[src/rtl/ntt_dit_scheduler_pkg.sv]
// rtl/ntt_dit_scheduler_pkg.sv - shared FSM encoding and latency helpers for the NTT DIT scheduler
// Purpose: state encoding and the D = RD_LATENCY + BF_LATENCY expression.
// Ports: none (package). Defaults for the datapath latency macros live here.
`ifndef INTMUL_DELAY
`define INTMUL_DELAY 1
`endif
`ifndef MODRED_DELAY
`define MODRED_DELAY 0
`endif

package ntt_dit_scheduler_pkg;

  typedef enum logic [2:0] {
    ST_IDLE    = 3'd0,
    ST_ISSUE   = 3'd1,
    ST_DRAIN   = 3'd2,
    ST_POSTMUL = 3'd3,
    ST_DONE    = 3'd4
  } state_e;

  // Read-to-writeback distance of the butterfly path.
  function automatic int d_latency(int rd_latency, int bf_latency);
    return rd_latency + bf_latency;
  endfunction

endpackage

[src/rtl/ntt_dit_scheduler_if.sv]
// rtl/ntt_dit_scheduler_if.sv - issue/write-back bundle between scheduler and butterfly datapath
// Purpose: groups start/stall control, read issue, write-back and status signals.
// Ports (master = scheduler side):
//   in : start, stall
//   out: rd_en, rd_addr_a, rd_addr_b, tw_index, bf_mode, bf_swap,
//        wr_en_a, wr_en_b, wr_addr_a, wr_addr_b, busy, done
interface ntt_dit_scheduler_if #(
  parameter int N_LOG = 8
) ();
  logic             start;
  logic             stall;
  logic             rd_en;
  logic [N_LOG-1:0] rd_addr_a;
  logic [N_LOG-1:0] rd_addr_b;
  logic [N_LOG-1:0] tw_index;
  logic             bf_mode;
  logic             bf_swap;
  logic             wr_en_a;
  logic             wr_en_b;
  logic [N_LOG-1:0] wr_addr_a;
  logic [N_LOG-1:0] wr_addr_b;
  logic             busy;
  logic             done;

  modport master (
    input  start, stall,
    output rd_en, rd_addr_a, rd_addr_b, tw_index, bf_mode, bf_swap,
           wr_en_a, wr_en_b, wr_addr_a, wr_addr_b, busy, done
  );

  modport slave (
    output start, stall,
    input  rd_en, rd_addr_a, rd_addr_b, tw_index, bf_mode, bf_swap,
           wr_en_a, wr_en_b, wr_addr_a, wr_addr_b, busy, done
  );
endinterface

[src/rtl/ntt_dit_scheduler_addr_pipe.sv]
// rtl/ntt_dit_scheduler_addr_pipe.sv - fixed-depth delay line turning read issues into write-backs
// Purpose: DEPTH-stage shift register carrying {en, pair, addr_a, addr_b}.
// Ports:
//   clk, reset (async, active-low clear)
//   en_i, pair_i, addr_a_i, addr_b_i : issue-side values
//   en_o, pair_o, addr_a_o, addr_b_o : same values DEPTH cycles later
module ntt_addr_pipe #(
  parameter int DEPTH = 4,
  parameter int AW    = 8
) (
  input  logic          clk,
  input  logic          reset,
  input  logic          en_i,
  input  logic          pair_i,
  input  logic [AW-1:0] addr_a_i,
  input  logic [AW-1:0] addr_b_i,
  output logic          en_o,
  output logic          pair_o,
  output logic [AW-1:0] addr_a_o,
  output logic [AW-1:0] addr_b_o
);
  localparam int W = 2 + 2 * AW;

  logic [W-1:0] pipe_q [DEPTH];

  // Bubbles (en=0) travel through the line like real entries so the
  // write-back timing never depends on stalls.
  always_ff @(posedge clk or negedge reset) begin
    if (!reset) begin
      for (int i = 0; i < DEPTH; i++) pipe_q[i] <= '0;
    end else begin
      pipe_q[0] <= {en_i, pair_i, addr_a_i, addr_b_i};
      for (int i = 1; i < DEPTH; i++) pipe_q[i] <= pipe_q[i-1];
    end
  end

  assign {en_o, pair_o, addr_a_o, addr_b_o} = pipe_q[DEPTH-1];
endmodule

[src/rtl/ntt_dit_scheduler.sv]
// rtl/ntt_dit_scheduler.sv - issue-side controller for an iterative in-place radix-2 DIT NTT
// Purpose: walks N_LOG stages issuing one butterfly per cycle, drains D cycles
// between stages, and replays pair addresses D cycles later as write-backs.
// Optional macro NTT_POSTMUL_EN adds a final per-coefficient multiply pass.
// Ports:
//   clk   : clock
//   reset : asynchronous active-low reset
//   bus   : ntt_dit_scheduler_if.master (start/stall in; issue, write-back, busy/done out)
module ntt_dit_scheduler
  import ntt_dit_scheduler_pkg::*;
#(
  parameter int N_LOG      = 8,
  parameter int RD_LATENCY = 1,
  parameter int BF_LATENCY = `INTMUL_DELAY + `MODRED_DELAY + 2
) (
  input  logic                   clk,
  input  logic                   reset,
  ntt_dit_scheduler_if.master    bus
);
  localparam int D      = d_latency(RD_LATENCY, BF_LATENCY);
  localparam int HALF_N = (1 << N_LOG) / 2;
  localparam int DW     = $clog2(D + 1);

  state_e           state_q, state_d;
  logic [3:0]       stage_q, stage_d;
  logic [N_LOG-1:0] cnt_q, cnt_d;
  logic [DW-1:0]    drain_q, drain_d;
`ifdef NTT_POSTMUL_EN
  logic             post_q, post_d;
`endif

  logic             rd_en_c, pair_c, mode_c;
  logic [N_LOG-1:0] addr_a_c, addr_b_c, tw_c;
  logic             busy_c, done_c;

  // Butterfly address generation: inserting a zero bit at position s of the
  // issue count gives g*2*half + j with j in the low s bits.
  logic [N_LOG-1:0] half, mask, lo, hi, bf_a, bf_b, bf_tw;
  assign half  = N_LOG'(1) << stage_q;
  assign mask  = half - N_LOG'(1);
  assign lo    = cnt_q & mask;
  assign hi    = cnt_q & ~mask;
  assign bf_a  = (hi << 1) | lo;
  assign bf_b  = bf_a | half;
  assign bf_tw = lo << (4'(N_LOG - 1) - stage_q);

  always_ff @(posedge clk or negedge reset) begin
    if (!reset) begin
      state_q <= ST_IDLE;
      stage_q <= '0;
      cnt_q   <= '0;
      drain_q <= '0;
`ifdef NTT_POSTMUL_EN
      post_q  <= 1'b0;
`endif
    end else begin
      state_q <= state_d;
      stage_q <= stage_d;
      cnt_q   <= cnt_d;
      drain_q <= drain_d;
`ifdef NTT_POSTMUL_EN
      post_q  <= post_d;
`endif
    end
  end

  always_comb begin
    state_d  = state_q;
    stage_d  = stage_q;
    cnt_d    = cnt_q;
    drain_d  = drain_q;
`ifdef NTT_POSTMUL_EN
    post_d   = post_q;
`endif
    rd_en_c  = 1'b0;
    pair_c   = 1'b0;
    mode_c   = 1'b0;
    addr_a_c = '0;
    addr_b_c = '0;
    tw_c     = '0;
    busy_c   = 1'b0;
    done_c   = 1'b0;
    case (state_q)
      ST_IDLE: begin
        if (bus.start) begin
          state_d = ST_ISSUE;
          stage_d = '0;
          cnt_d   = '0;
          drain_d = '0;
`ifdef NTT_POSTMUL_EN
          post_d  = 1'b0;
`endif
        end
      end
      ST_ISSUE: begin
        busy_c = 1'b1;
        if (!bus.stall) begin
          rd_en_c  = 1'b1;
          pair_c   = 1'b1;
          addr_a_c = bf_a;
          addr_b_c = bf_b;
          tw_c     = bf_tw;
          if (cnt_q == N_LOG'(HALF_N - 1)) begin
            cnt_d   = '0;
            drain_d = '0;
            state_d = ST_DRAIN;
          end else begin
            cnt_d = cnt_q + N_LOG'(1);
          end
        end
      end
      ST_DRAIN: begin
        // Drain time is wall-clock: stall does not extend it.
        busy_c = 1'b1;
        if (drain_q == DW'(D - 1)) begin
          drain_d = '0;
`ifdef NTT_POSTMUL_EN
          if (post_q) begin
            state_d = ST_DONE;
          end else if (stage_q == 4'(N_LOG - 1)) begin
            state_d = ST_POSTMUL;
          end else begin
            stage_d = stage_q + 4'd1;
            state_d = ST_ISSUE;
          end
`else
          if (stage_q == 4'(N_LOG - 1)) begin
            state_d = ST_DONE;
          end else begin
            stage_d = stage_q + 4'd1;
            state_d = ST_ISSUE;
          end
`endif
        end else begin
          drain_d = drain_q + DW'(1);
        end
      end
`ifdef NTT_POSTMUL_EN
      ST_POSTMUL: begin
        busy_c = 1'b1;
        if (!bus.stall) begin
          rd_en_c  = 1'b1;
          mode_c   = 1'b1;
          addr_a_c = cnt_q;
          addr_b_c = cnt_q;
          // Upper ROM half, two post-multiply factors per index.
          tw_c     = {1'b1, cnt_q[N_LOG-1:1]};
          if (&cnt_q) begin
            cnt_d   = '0;
            drain_d = '0;
            post_d  = 1'b1;
            state_d = ST_DRAIN;
          end else begin
            cnt_d = cnt_q + N_LOG'(1);
          end
        end
      end
`endif
      ST_DONE: begin
        done_c  = 1'b1;
        state_d = ST_IDLE;
      end
      default: state_d = ST_IDLE;
    endcase
  end

  assign bus.rd_en     = rd_en_c;
  assign bus.rd_addr_a = addr_a_c;
  assign bus.rd_addr_b = addr_b_c;
  assign bus.busy      = busy_c;
  assign bus.done      = done_c;
`ifdef NTT_POSTMUL_EN
  assign bus.tw_index  = tw_c;
  assign bus.bf_mode   = mode_c;
  assign bus.bf_swap   = mode_c;
`else
  assign bus.tw_index  = {1'b0, tw_c[N_LOG-2:0]};
  assign bus.bf_mode   = 1'b0;
  assign bus.bf_swap   = 1'b0;
  logic unused_c;
  assign unused_c = mode_c ^ tw_c[N_LOG-1];
`endif

  // pair_c is only set on butterfly issues, so it doubles as the B write enable.
  ntt_addr_pipe #(
    .DEPTH (D),
    .AW    (N_LOG)
  ) u_addr_pipe (
    .clk      (clk),
    .reset    (reset),
    .en_i     (rd_en_c),
    .pair_i   (pair_c),
    .addr_a_i (addr_a_c),
    .addr_b_i (addr_b_c),
    .en_o     (bus.wr_en_a),
    .pair_o   (bus.wr_en_b),
    .addr_a_o (bus.wr_addr_a),
    .addr_b_o (bus.wr_addr_b)
  );
endmodule

[src/flat_wrapper.sv]
// flat-port wrapper written by rule: the top's interface ports become plain ports
module ntt_dit_scheduler_flat import ntt_dit_scheduler_pkg::*;
#(
  parameter int N_LOG      = 8,
  parameter int RD_LATENCY = 1,
  parameter int BF_LATENCY = `INTMUL_DELAY + `MODRED_DELAY + 2
)
  (clk, reset, bus_start, bus_stall, bus_rd_en, bus_rd_addr_a, bus_rd_addr_b, bus_tw_index, bus_bf_mode, bus_bf_swap, bus_wr_en_a, bus_wr_en_b, bus_wr_addr_a, bus_wr_addr_b, bus_busy, bus_done);
  ntt_dit_scheduler_if #(.N_LOG(N_LOG)) bus_i ();
  input  logic clk;
  input  logic reset;
  input wire logic [$bits(bus_i.start)-1:0] bus_start;
  input wire logic [$bits(bus_i.stall)-1:0] bus_stall;
  output wire logic [$bits(bus_i.rd_en)-1:0] bus_rd_en;
  output wire logic [$bits(bus_i.rd_addr_a)-1:0] bus_rd_addr_a;
  output wire logic [$bits(bus_i.rd_addr_b)-1:0] bus_rd_addr_b;
  output wire logic [$bits(bus_i.tw_index)-1:0] bus_tw_index;
  output wire logic [$bits(bus_i.bf_mode)-1:0] bus_bf_mode;
  output wire logic [$bits(bus_i.bf_swap)-1:0] bus_bf_swap;
  output wire logic [$bits(bus_i.wr_en_a)-1:0] bus_wr_en_a;
  output wire logic [$bits(bus_i.wr_en_b)-1:0] bus_wr_en_b;
  output wire logic [$bits(bus_i.wr_addr_a)-1:0] bus_wr_addr_a;
  output wire logic [$bits(bus_i.wr_addr_b)-1:0] bus_wr_addr_b;
  output wire logic [$bits(bus_i.busy)-1:0] bus_busy;
  output wire logic [$bits(bus_i.done)-1:0] bus_done;
  assign bus_i.start = bus_start;
  assign bus_i.stall = bus_stall;
  assign bus_rd_en = bus_i.rd_en;
  assign bus_rd_addr_a = bus_i.rd_addr_a;
  assign bus_rd_addr_b = bus_i.rd_addr_b;
  assign bus_tw_index = bus_i.tw_index;
  assign bus_bf_mode = bus_i.bf_mode;
  assign bus_bf_swap = bus_i.bf_swap;
  assign bus_wr_en_a = bus_i.wr_en_a;
  assign bus_wr_en_b = bus_i.wr_en_b;
  assign bus_wr_addr_a = bus_i.wr_addr_a;
  assign bus_wr_addr_b = bus_i.wr_addr_b;
  assign bus_busy = bus_i.busy;
  assign bus_done = bus_i.done;
  ntt_dit_scheduler #(.N_LOG(N_LOG), .RD_LATENCY(RD_LATENCY), .BF_LATENCY(BF_LATENCY)) u_core (.clk(clk), .reset(reset), .bus(bus_i));
endmodule
[config.mk]
export PLATFORM = ihp-sg13g2
export DESIGN_NAME = ntt_dit_scheduler_flat
export DESIGN_NICKNAME = d
export VERILOG_FILES = /design/src/rtl/ntt_dit_scheduler_pkg.sv /design/src/rtl/ntt_dit_scheduler_if.sv /design/src/rtl/ntt_dit_scheduler_addr_pipe.sv /design/src/rtl/ntt_dit_scheduler.sv /design/src/flat_wrapper.sv
export SDC_FILE = /design/constraint.sdc
export NUM_CORES = 1
export LEC_CHECK = 0
export ABC_AREA = 0
export BUFFER_PORTS_ARGS = -buffer_cell sg13g2_buf_1
export CAP_MARGIN = 10
export CORE_AREA = 18 18 140 143
export CTS_BUF_LIST = sg13g2_buf_16
export DETAILED_ROUTE_END_ITERATION = 10
export DIE_AREA = 0 0 158 161
export GPL_ROUTABILITY_DRIVEN = 0
export GPL_TIMING_DRIVEN = 0
export PLACE_DENSITY = 0.72
export SLEW_MARGIN = 20
export SYNTH_ARGS = -nofsm -noshare
export SYNTH_HDL_FRONTEND = slang
export SYNTH_HIERARCHICAL = 1
export SYNTH_SLANG_ARGS = --single-unit
[constraint.sdc]
create_clock -name clk -period 2 [get_ports clk]
set_input_delay 0.4 -clock clk [delete_from_list [all_inputs] [get_ports clk]]
set_output_delay 0.4 -clock clk [all_outputs]
set_load 0.01 [all_outputs]
==> results of run 1 <==
==> synthesized netlist by cell type, drive strengths merged, types with 2 or more instances <==
cell	instances	share of area
nand2b	8	0.011
mux2	8	0.022
or4	3	0.0067
and3	4	0.0078
nand4	4	0.0067
nor4	2	0.0050
nor3	6	0.011
nand2	18	0.021
or2	4	0.0056
nor2b	7	0.0098
nand3b	4	0.0078
a221oi	3	0.0067
a21o	4	0.0078
o21ai	13	0.018
inv	13	0.013
and2	10	0.014
a21oi	19	0.026
nand3	12	0.017
and4	4	0.0089
a22oi	8	0.013
buf	36	0.055
dfrbpq	90	0.68
nor2	17	0.019
==> repair_timing <==
| item | CTS | global route |
|---|---|---|
| gates resized for setup | 4 | 4 |
| hold endpoints to repair | 0 | 0 |
| pin swaps | 1 | 1 |
| setup buffers | 2 | 3 |
| setup endpoints to repair | 9 | 5 |
| hold buffers | 0 | 0 |
==> path summary, 6_finish.rpt <==
kind | startpoint | to | slack [ns]
worst max-delay path | u_core/state_q[0]$_DFFE_PN0P_ | bus_rd_addr_b[5] | 0.11
worst min-delay path | u_core/u_addr_pipe/pipe_q[46]$_DFF_PN0_ | u_core/u_addr_pipe/pipe_q[28]$_DFF_PN0_ | 0.19
min in group asynchronous | reset | u_core/u_addr_pipe/pipe_q[43]$_DFF_PN0_ | 0.66
worst max register to register | u_core/state_q[0]$_DFFE_PN0P_ | u_core/u_addr_pipe/pipe_q[59]$_DFF_PN0_ | 0.64
worst min register to register | u_core/u_addr_pipe/pipe_q[46]$_DFF_PN0_ | u_core/u_addr_pipe/pipe_q[28]$_DFF_PN0_ | 0.19
max in group asynchronous | reset | u_core/u_addr_pipe/pipe_q[32]$_DFF_PN0_ | 0.86
==> critical path: cells and delay by family, from the launching register on <==
kind	cells	cell delay, ns
simple gates	3	0.44
flops	1	0.20
buf+inv	6	0.65
==> registers in the layout (all words and copies together), names as in the netlist <==
name                         flops
u_core/cnt_q                     8
u_core/drain_q                   3
u_core/stage_q                   4
u_core/state_q                   3
u_core/u_addr_pipe/addr_a_o      8
u_core/u_addr_pipe/addr_b_o      8
u_core/u_addr_pipe/en_o          1
u_core/u_addr_pipe/pair_o        1
u_core/u_addr_pipe/pipe_q       54
==> stage by stage <==
stage,setup WS [ns],setup TNS [ns]
3_3_place_gp,-0.6279,-54.32
2_1_floorplan,0.6585,0
4_1_cts,0.02236,0
6_report,0.1098,0
3_5_place_dp,0.01993,0
5_1_grt,-0.006908,-0.006908
==> metal layers <==
layer	global-route usage	wire length, um	share of wire	vias to the layer above
Metal1	-	-	-	1292
Metal2	0.1516	5602	0.55	1033
Metal3	0.08740	4238	0.41	70
Metal4	0	428	0.042	0
Metal5	0	0	0	-
==> power by group through the flow <==
stage               combinational (W)  sequential, W  clock [W]
floorplan                    0.000825        0.00347          0
global placement              0.00119        0.00350          0
detailed placement            0.00128        0.00350          0
CTS                           0.00131        0.00348    0.00178
global route                  0.00146        0.00352    0.00185
finish                        0.00132        0.00348    0.00174
==> area by class of cell <==
class                      count  area share
multi-input combinational    160      0.2081
inverter                      13     0.01045
clock inverter                 6    0.004090
clock buffer                  17     0.09657
sequential                    90      0.5521
tie                            3    0.002727
timing repair buffer          85     0.08089
buffer                        36     0.04499
==> logic make-up after synthesis <==
kind of cell | synth area share
AND/OR/NAND/NOR | 0.1503
XOR/XNOR | 0.002231
other | 0.001116
AO/OA/AOI/OAI | 0.07246
flip-flops | 0.6777
buffers and inverters | 0.06805
multiplexers | 0.02817
==> placed cells by master (no fill, tap or decap), types with 7 or more instances in the layout <==
cell type,n
a21oi_1,17
a22oi_1,8
and2_1,10
buf_1,103
buf_16,17
buf_2,9
dfrbpq_1,90
inv_1,18
mux2_1,8
nand2_1,17
nand2b_1,8
nand3_1,12
nor2_1,16
nor2b_1,7
o21ai_1,13
==> out/metrics.csv, run 1 <==
stage;metric;value;unit
synth;Cell Area, Synth;6506;um^2
clocking;clock buffer depth;2;
sta;Worst slew margin;0.9007;
synth;Avg Cell Area, Syn;21.69;um^2
sta;fmax;529.1;MHz
die;Cell Rows;32;
routing;Via density;5.841;
clocking;CTS sink count;90;
sta;final hold viol count;0;
die;Ports;51;
die;initial cell density of the core;0.4429;
setup_path;Worst path slowest cell;dfrbpq_1;
sta;fin. max-slew vios;0;
power_and_ir_drop;Sw Share;0.2108;
setup_path;most frequent CP cell;buf_4;
clocking;CTS tree;built;
placed_design;port buffer count;47;
sta;final setup skew;0.005769;ns
grt;initial antenna violation count;0;
final_layout;n_diodes;0;
sta;max-fanout violation count;1;
synth;Mapped Cells;300;
power_and_ir_drop;pwr dens;820.0;nW/um^2
clocking;Clock Root Buffer;buf_16;
grt;Remaining Overflow, GRT;0;
synth;synth warn;5;
setup_path;Req. time, crit path;1.60;ns
grt;Overall Global Routing Usage;0.05820;
clocking;clock latency at the later pin of the worst-skew pair;0.21;ns
hold_path;hold crit path type;register to register;
clocking;Worst-path clk slew;0.02;ns
power_and_ir_drop;Leak;478.2;nW
final_layout;FILL cells;765;
power_and_ir_drop;VDD IR-drop max;0.01319;V
hold_path;worst hold stages;0;
power_and_ir_drop;Logic pwr share;0.202;
final_layout;fin area;7985;um^2
synth;predominant post-synthesis flop cell;dfrbpq_1;
power_and_ir_drop;total power;0.006548;W
clocking;total CTS buffers;17;
run;MaxCap Viol Count;0;
power_and_ir_drop;Clk network pwr share;0.266;
die;Die Ht;161;um
setup_path;R2R cell count;9;
routing;per-cell routed wire length;25.05;um
routing;Total Wirelength;10.27;mm
routing;TritonRoute pass-1 iters;4;
routing;DR DRC count;0;
die;Tap Cells;0;
die;Core Area;14690;um^2
routing;number of routed nets with antenna violations;0;
routing;number of DRC markers in iteration 0;110;
setup_path;startpoint types;register;
outcome;status;finished, violations left;
sta;period utilization;0.9451;
setup_path;Worst Path Max Fanout;8;
synth;post-synthesis sequential area ratio;0.6777;
placed_design;Detail Placement HPWL;7.914;mm
power_and_ir_drop;switching pwr;0.001380;W
synth;Yosys cell types;33;
placed_design;Cells after DPL;382;
sta;Final min period;1.890;ns
clocking;# H-tree levels;4;
outcome;failing checks;max-fanout violations;
setup_path;crit path capture type;primary output;
grt;vias in the first global route;2404;
setup_path;Setup CP Type;register to primary output;
final_layout;FF/Latch Area;4409;um^2
setup_path;arrival time worst endpoint;1.49;ns
sta;Setup violations, final;0;
final_layout;final cell count without fillers;410;
power_and_ir_drop;P_int;0.005167;W
final_layout;Multi-input gate area;1662;um^2
setup_path;Slowest Stage Delay on Critical Path;0.20;ns
sta;Hold WS;0.1852;ns
grt;first-pass GRT wire length;16.53;mm
final_layout;layout net count;410;
synth;Yosys reg bits;90;
placed_design;Placed Area;7102;um^2
power_and_ir_drop;Reg power frac;0.532;
final_layout;final core occ;0.5436;
setup_path;Cell Chain, Critical Path;buf_4 -> buf_4 -> inv_8 -> buf_2 -> nor4_2 -> buf_8 -> nand4_1 -> nand2b_1 -> buf_1;
die;die area;25440;um^2
final_layout;share of cells above drive strength 1;0.1049;
sta;Slew @ Worst Pin;0.2490;ns
grt;largest net degree at the start of global routing;17;
final_layout;Area growth syn-to-layout;22.73;%
routing;vias;2395;
die;die extent in x;158;um
Note: power is estimated with default switching activity, not from simulation.
==> inputs of run 2 (changes only) <==
Settings changed: PLACE_DENSITY 0.72 to 0.74.
Clock period 2 ns to 1.53 ns, I/O delays scaled along.
==> run 2 against run 1 <==
Compared with the run above: the run still ends with max-fanout violations unresolved; global-route usage up 0.61 points; worst hold slack gained 0.0021 ns; sequential power increased by 30%; die area unchanged; design area increased by 11%; sequential cell count unchanged; cell count grew 11%; total power increased by 41%; non-clock buffer count up 46; sequential share of layout area down 5.2 points; clock skew shrank 0.0017 ns; first-iteration DRC count is 120% higher; critical endpoint is now bus_tw_index[3]; largest power group unchanged.
==> out/metrics.csv, run 2 (synthesized netlist as in run 1, its figures left out) <==
stage;metric;value;unit;change
outcome;status;finished, violations left;;
outcome;failing checks;max-fanout violations;;
final_layout;Multi-input gate area;1731;um^2;+4.1%
sta;max-fanout violation count;1;;unchanged
setup_path;crit path capture type;primary output;;
grt;largest net degree at the start of global routing;17;;unchanged
sta;fmax;655.3;MHz;
setup_path;Worst Path Max Fanout;6;;-2
setup_path;Worst path slowest cell;dfrbpq_2;;
final_layout;Area growth syn-to-layout;35.69;%;
sta;RSZ-0062 raised after global routing;true;;
routing;number of DRC markers in iteration 0;242;;+120%
hold_path;worst hold stages;0;;unchanged
sta;final setup skew;0.004066;ns;-0.001703 ns
power_and_ir_drop;P_int;0.007211;W;+40%
setup_path;Slowest Stage Delay on Critical Path;0.19;ns;about the same
final_layout;layout net count;456;;+11%
die;die area;25440;um^2;unchanged
final_layout;n_diodes;0;;unchanged
routing;WL Metal3;4.784;mm;+13%
grt;Remaining Overflow, GRT;0;;unchanged
sta;setup TNS;0;ns;unchanged
sta;Slew @ Worst Pin;0.2932;ns;+0.04421 ns
placed_design;Detail Placement HPWL;7.883;mm;-0.39%
power_and_ir_drop;Leak;448.0;nW;-6.3%
final_layout;max reg flops;54;;unchanged
setup_path;crit path buf inv count;6;;unchanged
routing;Metal4 WL;738;um;+72%
routing;vias;2752;;+15%
die;Tap Cells;0;;unchanged
grt;first-pass GRT wire length;17.92;mm;+8.4%
setup_path;startpoint types;register;;
setup_path;WP depth;9;;unchanged
clocking;CTS sink count;90;;unchanged
setup_path;Cell Chain, Critical Path;buf_8 -> buf_16 -> inv_8 -> buf_16 -> nor4_2 -> buf_8 -> nand2_2 -> nor3_2 -> buf_2;;
placed_design;port buffer count;47;;unchanged
die;Die Ht;161;um;unchanged
routing;TritonRoute pass-1 iters;4;;unchanged
power_and_ir_drop;Logic pwr share;0.258;;+0.056
routing;wl on Metal2;6.539;mm;+17%
power_and_ir_drop;Sw Share;0.2184;;+0.007594
clocking;# H-tree levels;4;;unchanged
clocking;clock latency at the later pin of the worst-skew pair;0.21;ns;about the same
final_layout;fin area;8829;um^2;+11%
setup_path;Setup CP Type;register to primary output;;
routing;Total Wirelength;12.07;mm;+18%
setup_path;arrival time worst endpoint;1.22;ns;-0.27 ns
final_layout;most common cell after layout, fill and taps aside;buf_1;;
sta;Hold WS;0.1874;ns;+0.002134 ns
sta;fin. max-slew vios;0;;unchanged
die;Core Area;14690;um^2;unchanged
die;Ports;51;;unchanged
setup_path;Req. time, crit path;1.22;ns;-0.38 ns
sta;Final min period;1.526;ns;
routing;DR DRC count;0;;unchanged
clocking;Worst-path clk slew;0.03;ns;about the same
power_and_ir_drop;VDD IR-drop max;0.009729;V;-26%
sta;final hold viol count;0;;unchanged
grt;initial antenna violation count;0;;unchanged
final_layout;Reg with most FFs;u_core/u_addr_pipe/pipe_q;;
clocking;Clock Root Buffer;buf_16;;
clocking;hold_buf cts;0;;unchanged
setup_path;Crit path max-delay family;buffers and inverters;;
power_and_ir_drop;Reg power frac;0.493;;-0.039
run;MaxCap Viol Count;0;;unchanged
power_and_ir_drop;total power;0.009226;W;+41%
grt;Overall Global Routing Usage;0.06434;;+0.006133
setup_path;R2R cell count;12;;+3
clocking;total CTS buffers;17;;unchanged
sta;period utilization;0.9974;;
final_layout;FF/Latch Area;4418;um^2;+0.21%
power_and_ir_drop;switching pwr;0.002015;W;+46%
routing;number of routed nets with antenna violations;0;;unchanged
sta;Setup violations, final;0;;unchanged
power_and_ir_drop;Clk network pwr share;0.250;;-0.016
clocking;clock buffer depth;2;;unchanged
final_layout;commonest cells after routing, fill and taps aside;112 x buf_1, 85 x dfrbpq_1, 28 x buf_2;;
final_layout;FILL cells;699;;-8.6%
die;initial cell density of the core;0.4429;;unchanged
routing;Via density;6.035;;+3.3%
sta;Worst slew margin;0.8831;;-0.01763
final_layout;share of cells above drive strength 1;0.2215;;+0.1166
placed_design;dpl ws;-0.3637;ns;-0.3836 ns
grt;vias in the first global route;2540;;+5.7%
routing;per-cell routed wire length;26.48;um;+5.7%
hold_path;hold crit path type;register to register;;
clocking;CTS tree;built;;
placed_design;Placed Area;7087;um^2;-0.20%
sta;worst setup margin;0.004019;ns;-0.1058 ns
die;Cell Rows;32;;unchanged
die;die extent in x;158;um;unchanged
power_and_ir_drop;pwr dens;1045;nW/um^2;+27%
==> run 2: routing by layer <==
metal | track usage | share of wire
Metal3 | 0.09063 | 0.40
Metal2 | 0.1684 | 0.54
Metal4 | 0.005589 | 0.061
Metal5 | 0.0008534 | 0.00099
==> run 2: path summary, 6_finish.rpt <==
check,startpoint,to,slack (ns)
worst max-delay path,u_core/state_q[0]$_DFFE_PN0P_,bus_tw_index[3],0.004
worst min-delay path,u_core/u_addr_pipe/pipe_q[67]$_DFF_PN0_,u_core/u_addr_pipe/pipe_q[49]$_DFF_PN0_,0.19
worst max register to register,u_core/state_q[1]$_DFFE_PN0P_,u_core/cnt_q[7]$_DFFE_PN0P_,0.11
worst min register to register,u_core/u_addr_pipe/pipe_q[67]$_DFF_PN0_,u_core/u_addr_pipe/pipe_q[49]$_DFF_PN0_,0.19
max in group asynchronous,reset,u_core/u_addr_pipe/pipe_q[30]$_DFF_PN0_,0.47
min in group asynchronous,reset,u_core/stage_q[2]$_DFFE_PN0P_,0.52
==> run 2: cell type report <==
type / instances / area share
sequential: 90 / 0.5004
clock inverter: 6 / 0.003699
buffer: 34 / 0.04562
timing repair buffer: 133 / 0.1541
multi-input combinational: 160 / 0.1961
tie: 3 / 0.002466
clock buffer: 17 / 0.08734
inverter: 13 / 0.01028
==> run 2: power groups by stage <==
stage | combinational [W] | clock [W] | sequential, W
6_report | 0.00238 | 0.00230 | 0.00454
5_1_grt | 0.00258 | 0.00243 | 0.00459
4_1_cts | 0.00198 | 0.00234 | 0.00455
3_5_place_dp | 0.00167 | 0 | 0.00457
3_3_place_gp | 0.00155 | 0 | 0.00457
2_1_floorplan | 0.00108 | 0 | 0.00453
==> run 2: stage by stage <==
stage | std cells | util
2_1_floorplan | 302 | -
3_3_place_gp | 349 | 0.4671
3_5_place_dp | 380 | 0.4825
4_1_cts | 429 | 0.5655
5_1_grt | 456 | 0.6010
6_report | 456 | 0.6010
==> run 2: repair_timing <==
action	CTS	global route
gates resized for setup	47	54
setup endpoints to repair	27	26
setup buffers	27	31
pin swaps	12	20
==> inputs of run 3 (changes only) <==
Settings changed: CORE_AREA 18 18 140 143 to 18 18 158 127, DIE_AREA 0 0 158 161 to 0 0 176 145, PLACE_DENSITY 0.74 to 0.75.
==> run 3 against run 2 <==
Compared with the run above: the run ends with max-fanout violations, negative setup slack unresolved; worst hold slack lost 0.0016 ns; combinational power is essentially flat; clock skew grew 0.0032 ns; die area grew 0.32%; clock power is essentially flat; sequential share of layout area grew 0.60 points.
==> out/metrics.csv, run 3 (synthesized netlist as in run 1, its figures left out) <==
stage;metric;value;unit;change
final_layout;Reg with most FFs;u_core/u_addr_pipe/pipe_q;;
clocking;CTS sink count;90;;unchanged
sta;setup TNS;-0.7518;ns;-0.7518 ns
power_and_ir_drop;P_int;0.007226;W;+0.22%
routing;DR DRC count;0;;unchanged
die;Ports;51;;unchanged
power_and_ir_drop;Sw Share;0.2183;;about the same
hold_path;hold path start;u_core/u_addr_pipe/pipe_q[24]$_DFF_PN0_;;
clocking;clock latency at the later pin of the worst-skew pair;0.21;ns;about the same
routing;per-cell routed wire length;26.40;um;-0.31%
sta;Slew @ Worst Pin;0.2470;ns;-0.04622 ns
clocking;# H-tree levels;4;;unchanged
setup_path;most frequent CP cell;buf_2;;
sta;RSZ-0062 raised after global routing;true;;
clocking;clock buffer depth;2;;unchanged
power_and_ir_drop;pwr dens;1060;nW/um^2;+1.5%
placed_design;port buffer count;47;;unchanged
setup_path;RR Startpoint;u_core/state_q[2]$_DFFE_PN0P_;;
die;die area;25520;um^2;+0.32%
final_layout;final core occ;0.5898;;-0.01120
sta;fin. max-slew vios;0;;unchanged
final_layout;layout net count;451;;-1.1%
run;MaxCap Viol Count;0;;unchanged
final_layout;Area growth syn-to-layout;34.02;%;
placed_design;Detail Placement HPWL;8.215;mm;+4.2%
sta;Setup violations, final;17;;+17
routing;number of routed nets with antenna violations;0;;unchanged
sta;fmax;616.2;MHz;-6.0%
grt;Remaining Overflow, GRT;0;;unchanged
setup_path;Cell Chain, Critical Path;nor2_2 -> nand3b_1 -> buf_2 -> buf_8 -> nor3_2 -> and4_1 -> buf_2;;
power_and_ir_drop;Clk network pwr share;0.248;;-0.002
setup_path;crit path capture type;primary output;;
setup_path;Setup CP Type;register to primary output;;
routing;number of DRC markers in iteration 0;164;;-32%
power_and_ir_drop;Reg power frac;0.493;;about the same
clocking;Worst-path clk slew;0.02;ns;about the same
grt;first-pass GRT wire length;17.98;mm;+0.32%
final_layout;max reg flops;54;;unchanged
outcome;failing checks;max-fanout violations, negative setup slack;;
setup_path;startpoint types;register;;
clocking;total CTS buffers;17;;unchanged
setup_path;flop-to-flop setup slack;0.02;ns;-0.09 ns
die;initial cell density of the core;0.4401;;-0.002827
grt;largest net degree at the start of global routing;17;;unchanged
die;Cell Rows;28;;-13%
grt;Overall Global Routing Usage;0.06274;;-0.001601
die;Core Area;14780;um^2;+0.64%
sta;final hold viol count;0;;unchanged
die;die extent in x;176;um;+11%
die;Die Ht;145;um;-9.9%
final_layout;n_diodes;0;;unchanged
setup_path;Worst Path Max Fanout;5;;-1
power_and_ir_drop;Logic pwr share;0.259;;about the same
sta;final setup skew;0.007266;ns;+0.003200 ns
routing;vias;2714;;-1.4%
setup_path;arrival time worst endpoint;1.32;ns;+0.10 ns
sta;worst setup margin;-0.09286;ns;-0.09688 ns
setup_path;CP startpoint;u_core/state_q[2]$_DFFE_PN0P_;;
grt;initial antenna violation count;0;;unchanged
routing;Via density;6.018;;-0.29%
sta;Worst slew margin;0.9015;;+0.01843
clocking;Clock Root Buffer;buf_16;;
setup_path;Slowest Stage Delay on Critical Path;0.22;ns;+0.03 ns
final_layout;most common cell after layout, fill and taps aside;buf_1;;
outcome;status;finished, violations left;;
final_layout;commonest cells after routing, fill and taps aside;102 x buf_1, 86 x dfrbpq_1, 34 x buf_2;;
routing;TritonRoute pass-1 iters;4;;unchanged
sta;period utilization;1.061;;+0.06332
setup_path;Req. time, crit path;1.22;ns;about the same
die;Tap Cells;0;;unchanged
hold_path;hold crit path type;register to register;;
routing;Total Wirelength;11.91;mm;-1.4%
setup_path;Worst path slowest cell;dfrbpq_1;;
power_and_ir_drop;switching pwr;0.002018;W;+0.15%
power_and_ir_drop;Leak;454.7;nW;+1.5%
grt;vias in the first global route;2639;;+3.9%
clocking;hold_buf cts;0;;unchanged
final_layout;share of cells above drive strength 1;0.2239;;+0.002456
sta;max-fanout violation count;1;;unchanged
power_and_ir_drop;VDD IR-drop max;0.007660;V;-21%
placed_design;dpl ws;-0.4019;ns;-0.03820 ns
sta;Final min period;1.623;ns;+0.09688 ns
clocking;CTS tree;built;;
sta;Hold WS;0.1857;ns;-0.001644 ns
-- run 3: cell count changes in the layout (fill, tap and decap cells not counted), sizes merged --
cell	before	now
buf	184	179
-- run 3: path summary, 6_finish.rpt --
kind | to | depth (start not counted)
min in group asynchronous | u_core/u_addr_pipe/pipe_q[31]$_DFF_PN0_ | 3
min | u_core/u_addr_pipe/addr_b_o[6]$_DFF_PN0_ | 0
max reg2reg | u_core/u_addr_pipe/pipe_q[55]$_DFF_PN0_ | 13
min reg2reg | u_core/u_addr_pipe/addr_b_o[6]$_DFF_PN0_ | 0
max in group asynchronous | u_core/u_addr_pipe/pipe_q[44]$_DFF_PN0_ | 5
max | bus_tw_index[0] | 7
-- run 3: stage by stage --
step / instances / total power (W) / cell area, um^2
final: 451 / 0.009244 / 8720
after detailed placement: 381 / 0.006259 / 7094
after global routing: 451 / 0.009644 / 8720
after floorplan: 302 / 0.005611 / 6521
after global placement: 349 / 0.006131 / 6862
after CTS: 431 / 0.008957 / 8388
-- run 3: routing by layer --
metal	wire length, um	GRT usage
Metal2	6292	0.1615
Metal3	4936	0.09643
Metal4	653	0.0003512
Metal5	23	0
-- run 3: critical path: cells and delay by family, from the launching register on --
| kind | cells | cell delay [ns] |
|---|---|---|
| flip-flops | 1 | 0.22 |
| buffers and inverters | 3 | 0.31 |
| AND/OR/NAND/NOR | 4 | 0.58 |
-- run 3: layout make-up --
class                           count  area (um^2)
Multi-Input combinational cell    160         1707
Clock buffer                       17        771.1
Inverter                           13        97.98
Tie cell                            3        21.77
Buffer                             35        372.0
Sequential cell                    90         4416
Clock inverter                      6        32.66
Timing Repair Buffer              127         1301
Fill cell                         733         6064
-- run 3: what timing repair did --
| action | in CTS | in global routing |
|---|---|---|
| resized for setup | 60 | 32 |
| endpoints found under the setup margin | 27 | 23 |
| pin swaps | 13 | 19 |
| setup buffers | 28 | 24 |
-- run 3: power by group through the flow --
stage / Combinational (W) / Sequential, W / Clock [W]
2_1_floorplan: 0.00108 / 0.00453 / 0
3_3_place_gp: 0.00155 / 0.00458 / 0
3_5_place_dp: 0.00168 / 0.00458 / 0
4_1_cts: 0.00205 / 0.00456 / 0.00234
5_1_grt: 0.00258 / 0.00462 / 0.00244
6_report: 0.00239 / 0.00456 / 0.00230
